[src/rtl/jk_cmd_pkg.sv]
// ============================================================================
//  Module      : jk_cmd_pkg
//  Description : Shared opcode encodings and FSM state type for jk_cmd_arbiter
//  Revision    : 1.0 - initial release
// ============================================================================
`default_nettype none

package jk_cmd_pkg;

    // Opcode bits are ordered {j, k} so they map straight onto the JK inputs
    localparam logic [1:0] OP_HOLD = 2'b00;
    localparam logic [1:0] OP_RST  = 2'b01;
    localparam logic [1:0] OP_SET  = 2'b10;
    localparam logic [1:0] OP_TGL  = 2'b11;

    typedef enum logic [0:0] {
        IDLE  = 1'b0,
        APPLY = 1'b1
    } state_t;

endpackage

`default_nettype wire

[src/rtl/jk_ff.sv]
// ============================================================================
//  Module      : jk_ff
//  Description : Single edge-triggered JK flip-flop, async active-low clear
//  Revision    : 1.0 - initial release
// ============================================================================
`default_nettype none

module jk_ff (
    input  logic clk,
    input  logic rst_n,
    input  logic j,
    input  logic k,
    output logic q
);

    logic r_q;

    always_ff @(posedge clk or negedge rst_n) begin
        if (!rst_n) begin
            r_q <= 1'b0;
        end else begin
            case ({j, k})
                2'b01:   r_q <= 1'b0;
                2'b10:   r_q <= 1'b1;
                2'b11:   r_q <= ~r_q;
                default: r_q <= r_q;
            endcase
        end
    end

    assign q = r_q;

endmodule

`default_nettype wire

[src/rtl/jk_cmd_arbiter.sv]
// ============================================================================
//  Module      : jk_cmd_arbiter
//  Description : Round-robin arbiter issuing single-bit JK commands to a bank
//  Revision    : 1.0 - initial release
// ============================================================================
`default_nettype none

module jk_cmd_arbiter
    import jk_cmd_pkg::*;
#(
    parameter int NREQ  = 4,
    parameter int WIDTH = 8,
    parameter int AW    = (WIDTH > 1) ? $clog2(WIDTH) : 1
) (
    input  logic                 clk,
    input  logic                 rst_n,
    input  logic [NREQ-1:0]      req,
    input  logic [NREQ*AW-1:0]   addr,
    input  logic [NREQ*2-1:0]    op,
    output logic [NREQ-1:0]      gnt,
    output logic [WIDTH-1:0]     q,
    output logic                 busy,
    output logic                 err
);

    localparam int PW = (NREQ > 1) ? $clog2(NREQ) : 1;

    state_t            r_state;
    logic [PW-1:0]     r_ptr;
    logic [PW-1:0]     r_win;
    logic [AW-1:0]     r_addr;
    logic [1:0]        r_op;
    logic [NREQ-1:0]   r_gnt;
    logic              r_busy;
    logic              r_err;

    logic [PW-1:0]     w_win;
    logic              w_found;
    logic [PW:0]       w_idx;
    logic [AW-1:0]     w_sel_addr;
    logic [WIDTH-1:0]  w_j;
    logic [WIDTH-1:0]  w_k;

    // First requester at or above r_ptr, wrapping past NREQ-1 back to 0
    always_comb begin
        w_win   = r_ptr;
        w_found = 1'b0;
        w_idx   = '0;
        for (int n = 0; n < NREQ; n++) begin
            w_idx = {1'b0, r_ptr} + (PW+1)'(n);
            if (w_idx >= (PW+1)'(NREQ)) begin
                w_idx = w_idx - (PW+1)'(NREQ);
            end
            if (!w_found && req[w_idx[PW-1:0]]) begin
                w_found = 1'b1;
                w_win   = w_idx[PW-1:0];
            end
        end
    end

    assign w_sel_addr = addr[w_win*AW +: AW];

    always_ff @(posedge clk or negedge rst_n) begin
        if (!rst_n) begin
            r_state <= IDLE;
            r_ptr   <= '0;
            r_win   <= '0;
            r_addr  <= '0;
            r_op    <= OP_HOLD;
            r_gnt   <= '0;
            r_busy  <= 1'b0;
            r_err   <= 1'b0;
        end else begin
            case (r_state)
                IDLE: begin
                    if (w_found) begin
                        r_win   <= w_win;
                        r_addr  <= w_sel_addr;
                        r_op    <= op[w_win*2 +: 2];
                        r_gnt   <= NREQ'(1) << w_win;
                        r_busy  <= 1'b1;
                        r_err   <= (int'(w_sel_addr) >= WIDTH);
                        r_state <= APPLY;
                    end
                end
                APPLY: begin
                    r_gnt   <= '0;
                    r_busy  <= 1'b0;
                    r_err   <= 1'b0;
                    r_ptr   <= (r_win == PW'(NREQ-1)) ? '0 : r_win + PW'(1);
                    r_state <= IDLE;
                end
                default: r_state <= IDLE;
            endcase
        end
    end

    // Out-of-range addresses match no bit, so the bank is left untouched
    always_comb begin
        w_j = '0;
        w_k = '0;
        if (r_state == APPLY) begin
            for (int b = 0; b < WIDTH; b++) begin
                if (int'(r_addr) == b) begin
                    case (r_op)
                        OP_RST:  w_k[b] = 1'b1;
                        OP_SET:  w_j[b] = 1'b1;
                        OP_TGL: begin
                            w_j[b] = 1'b1;
                            w_k[b] = 1'b1;
                        end
                        default: begin
                            w_j[b] = 1'b0;
                            w_k[b] = 1'b0;
                        end
                    endcase
                end
            end
        end
    end

    for (genvar i = 0; i < WIDTH; i++) begin : g_bits
        jk_ff u_ff (
            .clk   (clk),
            .rst_n (rst_n),
            .j     (w_j[i]),
            .k     (w_k[i]),
            .q     (q[i])
        );
    end

    assign gnt  = r_gnt;
    assign busy = r_busy;
    assign err  = r_err;

endmodule

`default_nettype wire

[config.mk]
export PLATFORM = asap7
export DESIGN_NAME = jk_cmd_arbiter
export DESIGN_NICKNAME = d
export VERILOG_FILES = /design/src/rtl/jk_cmd_pkg.sv /design/src/rtl/jk_ff.sv /design/src/rtl/jk_cmd_arbiter.sv
export SDC_FILE = /design/constraint.sdc
export NUM_CORES = 1
export LEC_CHECK = 0
export BUFFER_PORTS_ARGS = -buffer_cell BUFx4_ASAP7_75t_R
export CAP_MARGIN = 15
export CELL_PAD_IN_SITES_DETAIL_PLACEMENT = 0
export CELL_PAD_IN_SITES_GLOBAL_PLACEMENT = 1
export CORE_MARGIN = 1
export CORE_UTILIZATION = 44
export CORNER = WC
export CTS_BUF_LIST = BUFx16f_ASAP7_75t_R
export DETAILED_ROUTE_END_ITERATION = 10
export PLACE_DENSITY = 0.94
export SYNTH_ARGS = -nofsm -noshare
export SYNTH_HDL_FRONTEND = slang
export SYNTH_SLANG_ARGS = --single-unit
[constraint.sdc]
# times in ps, capacitances in fF
create_clock -name clk -period 1010 [get_ports clk]
set_input_delay 0 -clock clk [delete_from_list [all_inputs] [get_ports clk]]
set_output_delay 0 -clock clk [all_outputs]
set_load 2 [all_outputs]
# Yosys cells after proc, flatten, opt, wreduce, memory -nomap -nowiden
# Cells that the tools add are included.
# Widths: inputs -> output; s select.
# totals
ff_bits	24
inputBits	26
out_inout_bits	14
wordCells	156
# op_classes
addsub	8
mul	1
n_lt_le_gt_ge	8
n_eq_ne	36
n_shift	3
n_mux	57
n_bitwise	9
reduce_logical	18
# op_table
cell	n
$eq 2x2->1 const B	19
$mux 1	29
$pmux 1 s3	8
$reduce_bool 3->1	8
$eq 2x1->1 const B	9
$mux 2	9
$mux 8	2
$eq 3x3->1 const B	4
$lt 2x3->1 const B	4
$shiftx 12x5->3	1
$ge 3x3->1 const B	3
$not 1->1	9
$bmux 1 s2	4
$pmux 4 s2	1
$shiftx 8x4->2	1
$sub 2x1->2 const B	4
$add 2x2->3 const B	2
$eq 3x2->1 const B	2
$pmux 1 s2	3
$mul 2x2->4 const B	1
$mux 4	1
$reduce_or 2->1	2
$shl 1x2->4 const A	1
$add 2x1->3 const B	1
8 further kinds	12

# Longest topological paths before layout
# Gate-level depths: netlist (run 1).
# depth
depth_word	17
depth_mapped	8

# By module
# A second synthesis (run 1) with hierarchy kept.
# hier_totals
cells_unflattened	177
hier_area_um2	23.386
# by_module_without_submodules
mod	n_inst	cells_per_inst	area_per_inst_um2	seq_area_each_um2
jk_cmd_arbiter	1	137	17.321	5.686
jk_ff	8	5	0.758	0.379

# Worst setup path after synthesis (run 1)
# Ideal clock, no wire load.
# synth_path
path_kind	reg2reg
from	register r_ptr[1]
to	register r_addr[0]
setup_time_ps	10.6
arrival_time_ps	435.9
required_time_ps	999.4
slack_ps	563.6
stages_incl_launch_ff	9
n_path_buf	2
synth_period_minus_slack_ps	446.4
path_cell_list	DFFASRHQNx1 INVx1 AO32x1 AOI221x1 BUFx5 AND2x2 OR3x1 OA211x2 BUFx6f
# synth_via
elab_chain_len	16
word_cells_on_any_way	40
classes_between	add/sub (7); mul (1); order compare (4); shift (1); mux (20); reduce/logical (7)
# synth_rtl
element	line	source
from (decl)	jk_cmd_arbiter.sv:29	logic [PW-1:0] r_ptr;
from (signal assigned)	jk_cmd_arbiter.sv:90	r_ptr <= (r_win == PW'(NREQ-1)) ? '0 : r_win + PW'(1);
parallel branches: the longest is 16 deep, another holds $add 2x1->3	--	
to (signal assigned)	jk_cmd_arbiter.sv:78	r_addr <= w_sel_addr;
to (decl)	jk_cmd_arbiter.sv:31	logic [AW-1:0] r_addr;
# Parallel ways; which one is timed is not known. The select of a mux whose other input is x is not followed.
# A chain may end at the register's enable or synchronous reset.

# Worst setup path in the final report (run 1)
# Same ends and word-level chain as after synthesis.

==> results by group, run 1 <==
Status
  – Status: complete, no violations

Cells and area
  – Fill cells: 288
  – Ant diodes: 0
  – Share of cells above drive strength 1: 0.415
  – Finished Cell Area: 28.1 um2
  – Final Non-Filler Cells: 276
  – Net count reported at finish: 251
  – Area Growth Syn to Fin: 25.1%

Pwr
  – Worst vdd ir: 1.10 mV
  – Pwr/cell area: 4700 nW/um2
  – Pleak: 0.295 uW

Setup path
  – Crit path max fanout: 13
  – Crit path max-delay family: compound AO/OA/AOI/OAI gates
  – Worst Path Arrival: 505 ps
  – R2r worst-path depth: 6
  – Worst R2R Setup Slack: 547 ps
  – Worst path slowest cell: DFFASRHQNx1
  – Crit path buf inv count: 1
  – RR Endpoint: r_addr[0]
  – CP endpoint kind: register
  – Cells along the critical path: INVx1 > AO21x1 > AOI221x1 > AND2x2 > OR3x1 > OA211x2
  – Worst setup SP type: register
  – CP Data Required Time: 1051 ps
  – FF-to-FF Start: r_ptr[1]
  – Crit Path Class: reg2reg
  – Slowest stage delay, CP: 116 ps

STA
  – Max-slew headroom: 0.378
  – Fin. max-slew vios: 0
  – Fin crit period: 463 ps
  – Fmax: 2160 MHz
  – Hold Slack: 28.7 ps
  – Skew final: 2.20 ps
  – Final setup viols: 0
  – Period utilisation layout: 0.459
  – TNS Setup: 0 ps
  – Hold Fails Final Rpt: 0
  – Final worst setup slack: 547 ps
  – Worst slew pin tran: 199 ps
  – RSZ-0062 raised after global routing: false

Synthesis
  – Mapped Avg Cell Area: 0.127 um2
  – Synth Register Bits: 23
  – Synth cell types: 30
  – Synthesized area: 22.5 um2
  – Sequential area share after synthesis: 0.388
  – Ys flop type: DFFASRHQNx1
  – FFs w/ async S/R, synth: 1.00
  – Synth warn: 1
  – Post-Syn Instances: 177

Clocking
  – CTS Buf Count: 3
  – PostCTS Resize Cnt: 0
  – CTS tree: done
  – Clock sink total: 23
  – CTS root buffer: BUFx16f
  – Later-pin clock latency in the skew report: 51 ps
  – H-tree depth: 1
  – Setup Fix Bufs, Post-CTS: 0
  – Worst-path clk slew: 16 ps
  – Maximum clock insertion buffer count: 2
  – Hold-fix buffers at CTS: 2

Placed design
  – Placer congestion estimate: 0.488
  – DPL Wire Length: 308 um
  – Pre-CTS WS: 544 ps
  – Placed Cells: 270
  – Port Buffers: 38
  – DP Area: 26.9 um2

Floorplan
  – Starting Density: 0.452
  – # rows: 26
  – Core region area: 49.7 um2
  – Die Y: 9.14 um
  – Die area: 83.6 um2
  – I/O pin count: 40
  – Die Wd: 9.14 um

Worst hold path
  – Min-delay worst type: in2async

GRT
  – Gr ovfl total: 0
  – Largest net degree at the start of global routing: 24
  – Vias in the first global route: 1482
  – First-pass GRT wire length: 658 um
  – GRT Total Usage: 0.0591

Routing
  – 1st-pass router iterations: 3
  – Iter 0 DRT Violations: 35
  – Wire length per cell: 1.41 um
  – Remaining DRCs: 0
  – Post-Route WL: 390 um
  – Vias: 1577
  – Final ANT Viol Nets: 0
  – Drt via density: 5.71

Job
  – Max_cap viols: 0
-- placed cells by master (no fill, tap or decap), types with 3 or more instances in the layout --
master       netlist  routed
BUFx4              0      38
INVx1             22      22
OR3x1             10      10
NOR2x1            15      15
OA21x2            16      16
AO21x1            13      13
AND3x1            10      10
AND2x4             3       3
NAND2x1            7       7
OA211x2            6       6
DFFASRHQNx1       23      23
AND2x2            17      17
TIEHIx1            1      23
BUFx16f            0       3
-- final cells by class --
| cell class | instances | area (um2) | area share |
|---|---|---|---|
| multi-input cells | 110 | 10.7 | 0.382 |
| flip-flops and latches | 23 | 8.72 | 0.310 |
| repair buffers | 40 | 4.02 | 0.143 |
| well taps | 52 | 1.52 | 0.0540 |
| tie cells | 24 | 1.05 | 0.0374 |
| inverters | 23 | 1.02 | 0.0363 |
| clock buffers | 3 | 0.962 | 0.0343 |
| clock inverters | 1 | 0.0583 | 0.00208 |
-- cell usage after synthesis (2+ instances only) --
master	number	share of area
OA21x2	16	0.073
BUFx2	11	0.036
AND2x2	17	0.066
AO21x1	13	0.051
NOR2x1	15	0.058
DFFASRHQNx1	23	0.39
OR4x1	2	0.0091
OR3x1	10	0.039
AND2x4	3	0.019
OA211x2	6	0.031
AND3x1	10	0.039
BUFx6f	6	0.039
INVx1	22	0.043
NAND2x1	7	0.027
-- per-layer routing --
| layer | global-route usage | vias to the layer above | routed length (um) | share of wire |
|---|---|---|---|---|
| M1 | - | 636 | - | - |
| M2 | 0.133 | 841 | 159 | 0.41 |
| M3 | 0.111 | 83 | 182 | 0.47 |
| M4 | 0.0239 | 17 | 35 | 0.090 |
| M5 | 0.0210 | 0 | 13 | 0.033 |
| M6 | 0 | 0 | 0 | 0 |
| M7 | 0 | - | 0 | 0 |
-- metrics by stage --
step	utilization	power [uW]
4_1_cts	0.566	133
5_1_grt	0.566	137
6_report	0.566	132
3_5_place_dp	0.542	108
2_1_floorplan	-	106
3_3_place_gp	0.542	107
-- registers in the layout, indices dropped and copies added (netlist names) --
name,cells
r_ptr,2
r_state,1
busy,1
r_addr,3
r_win,2
r_op,2
gnt,4
g_bits.u_ff.q,8
-- worst min-delay path, stage by stage --
cell   delay, ps
BUFx2         19
BUFx4         30
BUFx2         76
-- cell families (layout without fill, tap and decap cells) --
kind of cell	after synthesis	count (layout)	share of synthesized area
and+or+nand+nor	68	68	0.279
buffers and inverters	42	67	0.129
AOI/OAI and AO/OA	41	41	0.192
DFF	23	23	0.388
other	2	24	0.00390
xor gates and xnor gates	1	1	0.00714
-- worst max-delay path by stage --
stage | endpoint | startpoint | cells past startpoint
after floorplan | r_addr[0] | r_ptr[1] | 8
after global placement | r_addr[0] | r_ptr[1] | 6
after detailed placement | r_addr[0] | r_ptr[1] | 6
after CTS | r_addr[1] | r_ptr[1] | 6
after global routing | r_addr[1] | r_ptr[1] | 6
final | r_addr[0] | r_ptr[1] | 6
-- power by group --
part	internal (uW)	switching, uW
logic	36.8	25.8
registers	33.6	11.5
clock network	16.3	7.73
total	86.6	45.1
No activity file was read; power rests on OpenSTA's default activity.
==> run 2, diff against run 1 <==
--- a/config.mk
+++ b/config.mk
@@ -10,11 +10,11 @@
 export CELL_PAD_IN_SITES_DETAIL_PLACEMENT = 0
 export CELL_PAD_IN_SITES_GLOBAL_PLACEMENT = 1
 export CORE_MARGIN = 1
-export CORE_UTILIZATION = 44
+export CORE_UTILIZATION = 42
 export CORNER = WC
 export CTS_BUF_LIST = BUFx16f_ASAP7_75t_R
 export DETAILED_ROUTE_END_ITERATION = 10
-export PLACE_DENSITY = 0.94
+export PLACE_DENSITY = 0.91
 export SYNTH_ARGS = -nofsm -noshare
 export SYNTH_HDL_FRONTEND = slang
 export SYNTH_SLANG_ARGS = --single-unit
==> constraint.sdc (replaced) <==
# times in ps, capacitances in fF
create_clock -name clk -period 464 [get_ports clk]
set_input_delay 0 -clock clk [delete_from_list [all_inputs] [get_ports clk]]
set_output_delay 0 -clock clk [all_outputs]
set_load 2 [all_outputs]
==> run 2 against run 1 <==
  * Critical path depth grew 1
  * Sequential power grew 100%
  * First-iteration DRC count shrank 51%
  * Die area grew 3.7%
  * Global-route usage shrank 0.46 points
  * Register-to-register slack lost 510 ps
  * Sequential share of layout area shrank 0.46 points
  * Largest cell class unchanged
  * Highest routed layer unchanged
==> results by group, run 2 (same netlist as run 1, synthesis figures left out) <==
Routing
  – Final ANT Viol Nets: 0
  – Iter 0 DRT Violations: 17
  – 1st-pass router iterations: 4
  – Drt via density: 5.44
  – Post-Route WL: 370 um
  – Remaining DRCs: 0
  – Vias: 1535
  – Wire length per cell: 1.31 um

Pwr
  – Pleak: 0.301 uW
  – Pwr/cell area: 10200 nW/um2
  – Worst vdd ir: 2.58 mV

Floorplan
  – # rows: 26
  – Die area: 86.7 um2
  – Core region area: 50.8 um2
  – Starting Density: 0.442
  – Die Wd: 9.31 um
  – Die Y: 9.31 um
  – I/O pin count: 40

Setup path
  – Cells along the critical path: BUFx2 > OR3x1 > OA211x2 > OR2x4 > NAND2x2 > OR3x1 > OA211x2
  – CP startpoint: r_ptr[1]
  – Crit Path Class: reg2reg
  – Slowest stage delay, CP: 90 ps
  – R2r worst-path depth: 7
  – Worst setup SP type: register
  – FF-to-FF Start: r_ptr[1]
  – Crit path max fanout: 6
  – CP Data Required Time: 483 ps
  – Worst R2R Setup Slack: 39 ps
  – Worst Setup EP: r_addr[1]
  – Crit path max-delay family: simple AND/OR/NAND/NOR gates
  – Worst Path Arrival: 444 ps
  – Worst path slowest cell: DFFASRHQNx1
  – RR Endpoint: r_addr[1]
  – CP endpoint kind: register
  – Crit path depth: 7
  – Crit path buf inv count: 1

Clocking
  – CTS tree: done
  – H-tree depth: 1
  – Setup Fix Bufs, Post-CTS: 0
  – CTS root buffer: BUFx16f
  – CTS Buf Count: 3
  – Maximum clock insertion buffer count: 2
  – Worst-path clk slew: 16 ps
  – Later-pin clock latency in the skew report: 51 ps
  – Clock sink total: 23

STA
  – RSZ-0062 raised after global routing: false
  – Period utilisation layout: 0.916
  – Fin crit period: 425 ps
  – Skew final: 2.03 ps
  – Fin. max-slew vios: 0
  – Max-slew headroom: 0.520
  – Final setup viols: 0
  – Worst slew pin tran: 154 ps
  – TNS Setup: 0 ps
  – Hold Fails Final Rpt: 0
  – Fmax: 2350 MHz

Status
  – Status: complete, no violations

Cells and area
  – Commonest non-fill, non-tap cell in the layout: BUFx4
  – Final Non-Filler Cells: 282
  – Share of cells above drive strength 1: 0.426
  – Net count reported at finish: 257
  – Multi-input logic area: 10.7 um2
  – Max reg flops: 8
  – Area Growth Syn to Fin: 27.0%
  – Register area: 8.72 um2
  – Most frequent cells in the layout: BUFx4, INVx1, DFFASRHQNx1, TIEHIx1, AND2x2
  – Fill cells: 289
  – Ant diodes: 0

GRT
  – First-pass GRT wire length: 621 um
  – Largest net degree at the start of global routing: 24
  – Gr ovfl total: 0
  – GRT Total Usage: 0.0545
  – Vias in the first global route: 1478

Placed design
  – Placed Cells: 276
  – Port Buffers: 38
  – Placer congestion estimate: 0.513
  – DPL Wire Length: 299 um

Worst hold path
  – Min-delay worst type: in2async

Job
  – Max_cap viols: 0
## run 2: cell count changes in the layout (fill, tap and decap cells not counted)
cell / delta
INVx2: -1
BUFx2: +6
INVx1: +1
## run 2: per-layer routing
metal / vias to the layer above / wire length (um) / track usage
M1: 648 / - / -
M2: 793 / 155 / 0.125
M3: 79 / 159 / 0.0970
M4: 15 / 41 / 0.0253
M5: 0 / 13 / 0.0210
M6: 0 / 0 / 0
M7: - / 0 / 0
## run 2: layout make-up
type	instances	share of cell area
Clock buffer	3	0.0337
Clock inverter	1	0.00153
Inverter	23	0.0358
Multi-Input combinational cell	110	0.377
Sequential cell	23	0.306
Tap cell	52	0.0532
Tie cell	24	0.0368
Timing Repair Buffer	46	0.156
## run 2: where the power goes
part / switching (uW) / leakage (uW) / internal [uW]
Sequential: 18.9 / 0.0533 / 73.1
Clock: 16.5 / 0.0216 / 35.3
Combinational: 62.6 / 0.226 / 83.3
## run 2: worst min-delay path, stage by stage
cell and delay (ps):
BUFx2 19, BUFx4 30, BUFx2 76
## run 2: worst min-delay path by stage
stage / end / slack [ps] / depth (start not counted)
after floorplan: busy / -28 / 0
after global placement: g_bits[2].u_ff.q / 21 / 1
after detailed placement: g_bits[2].u_ff.q / 21 / 1
after CTS: g_bits[5].u_ff.q / 30 / 3
after global routing: g_bits[4].u_ff.q / 37 / 3
final: g_bits[2].u_ff.q / 30 / 3
## run 2: what timing repair did
item | CTS | global route
hold buffers | 2 | 0
resized for setup | 0 | 0
hold endpoints to repair | 23 | 0
## run 2: per-stage QoR
step	setup slack (ps)	power, uW	cell area (um2)	hold slack (ps)	utilization
after detailed placement	39.2	239	27.4	21.4	0.539
after CTS	41.8	291	28.5	30.5	0.561
after global placement	47.1	238	27.4	21.5	0.539
after floorplan	17.6	229	23.4	-28.2	-
final	39.2	290	28.5	29.8	0.561
after global routing	30.5	301	28.5	37.3	0.561
==> run 3, diff against run 2 <==
==> constraint.sdc (replaced) <==
# times in ps, capacitances in fF
create_clock -name clk -period 420 [get_ports clk]
set_input_delay 0 -clock clk [delete_from_list [all_inputs] [get_ports clk]]
set_output_delay 0 -clock clk [all_outputs]
set_load 2 [all_outputs]
==> run 3 against run 2 <==
  * Maximum frequency is 3.8% higher
  * Sequential power is 12% higher
  * Combinational power up 12%
  * Core utilization up 0.37 points
  * Worst setup slack got worse by 29 ps
  * Global-route usage rose by 0.22 points
  * Sequential share of layout area shrank 0.20 points
==> results by group, run 3 (same netlist as run 1, synthesis figures left out) <==
Status
  – Status: complete, no violations

Placed design
  – Pre-CTS WS: 13.1 ps
  – DPL Wire Length: 306 um
  – Placed Cells: 276
  – DP Area: 27.6 um2
  – Port Buffers: 38
  – Placer congestion estimate: 0.510

Setup path
  – CP Data Required Time: 461 ps
  – CP endpoint kind: register
  – Cells along the critical path: INVx1 > AO32x1 > AO221x2 > AND2x2 > OR3x1 > OA211x2
  – Worst setup SP type: register
  – Worst Path Arrival: 451 ps
  – Worst path slowest cell: DFFASRHQNx1
  – Crit Path Class: reg2reg
  – Slowest stage delay, CP: 91 ps
  – Crit path max fanout: 12
  – R2r worst-path depth: 6

Floorplan
  – Die Wd: 9.31 um
  – # rows: 26
  – Die area: 86.7 um2
  – Core region area: 50.8 um2
  – Die Y: 9.31 um
  – Starting Density: 0.442
  – I/O pin count: 40

Worst hold path
  – Min-delay worst type: in2async

Cells and area
  – Fill cells: 296
  – Max reg flops: 8
  – Most frequent cells in the layout: BUFx4, INVx1, DFFASRHQNx1, TIEHIx1, OA21x2
  – Finished Cell Area: 28.7 um2
  – Final Non-Filler Cells: 282
  – Ant diodes: 0
  – Share of cells above drive strength 1: 0.426
  – Net count reported at finish: 257
  – Area Growth Syn to Fin: 27.9%
  – Commonest non-fill, non-tap cell in the layout: BUFx4

STA
  – Max-slew headroom: 0.515
  – Fin. max-slew vios: 0
  – Fin crit period: 409 ps
  – Final worst setup slack: 10.6 ps
  – Hold Slack: 30.3 ps
  – RSZ-0062 raised after global routing: false
  – Worst slew pin tran: 155 ps
  – TNS Setup: 0 ps
  – Hold Fails Final Rpt: 0
  – Period utilisation layout: 0.975
  – Final setup viols: 0
  – Skew final: 2.41 ps
  – Fmax: 2440 MHz

Pwr
  – Worst vdd ir: 3.54 mV
  – Pwr/cell area: 11300 nW/um2
  – Pleak: 0.306 uW

GRT
  – GRT Total Usage: 0.0567
  – First-pass GRT wire length: 648 um
  – Gr ovfl total: 0
  – Vias in the first global route: 1502
  – Largest net degree at the start of global routing: 24

Clocking
  – CTS root buffer: BUFx16f
  – Clock sink total: 23
  – Worst-path clk slew: 16 ps
  – H-tree depth: 1
  – PostCTS Resize Cnt: 0
  – Later-pin clock latency in the skew report: 51 ps
  – Maximum clock insertion buffer count: 2
  – CTS Buf Count: 3
  – CTS tree: done

Routing
  – Iter 0 DRT Violations: 29
  – Final ANT Viol Nets: 0
  – M3 WL: 168 um
  – WL M4: 39 um
  – 1st-pass router iterations: 2
  – Post-Route WL: 387 um
  – WL M2: 163 um
  – Drt via density: 5.61
  – Vias: 1583
  – Remaining DRCs: 0
  – Wire length per cell: 1.37 um

Job
  – Max_cap viols: 0
==> run 3: layer usage <==
layer / global-route usage / share of wire / vias to the layer above
M2: 0.134 / 0.42 / 834
M5: 0.0215 / 0.039 / 0
M1: - / - / 648
M6: 0 / 0 / 0
M3: 0.0992 / 0.43 / 85
M4: 0.0248 / 0.10 / 16
M7: 0 / 0 / -
==> run 3: final timing paths <==
path	start	to	slack (ps)
worst min-delay path	rst_n	g_bits[4].u_ff.q	30
max in group asynchronous	rst_n	r_win[0]	357
worst max-delay path	r_ptr[1]	r_addr[0]	11
worst min register to register	busy	busy	108
worst max register to register	r_ptr[1]	r_addr[0]	11
min in group clk	op[5]	r_op[1]	39
==> run 3: worst max-delay path, delay by kind of cell, from the launching register on <==
| family | cells | cell delay, ps |
|---|---|---|
| AOI/OAI and AO/OA | 3 | 191 |
| buffers and inverters | 1 | 28 |
| DFF | 1 | 91 |
| and+or+nand+nor | 2 | 87 |
==> run 3: timing repair <==
| action | CTS | global route |
|---|---|---|
| setup endpoints to repair | 0 | 0 |
| hold buffers | 2 | 0 |
| endpoints found under the hold margin | 23 | 0 |
| setup buffers | 0 | 0 |
==> run 3: area by class of cell <==
class                      count  area [um2]  area share
clock buffer                   3       0.962      0.0335
clock inverter                 1      0.0437     0.00152
inverter                      23        1.02      0.0356
multi-input combinational    110        10.9       0.378
sequential                    23        8.72       0.304
tap                           52        1.52      0.0528
tie                           24        1.05      0.0366
timing repair buffer          46        4.53       0.158
==> run 3: metrics by stage <==
stage / total power (uW) / util
after floorplan: 255 / -
after global placement: 266 / 0.542
after detailed placement: 268 / 0.542
after CTS: 325 / 0.565
after global routing: 336 / 0.565
final: 324 / 0.565
==> run 3: power by group <==
group          internal, uW  switching, uW
clock network          39.0           18.0
logic                  94.2           69.8
registers              80.7           21.9
total                   214            110
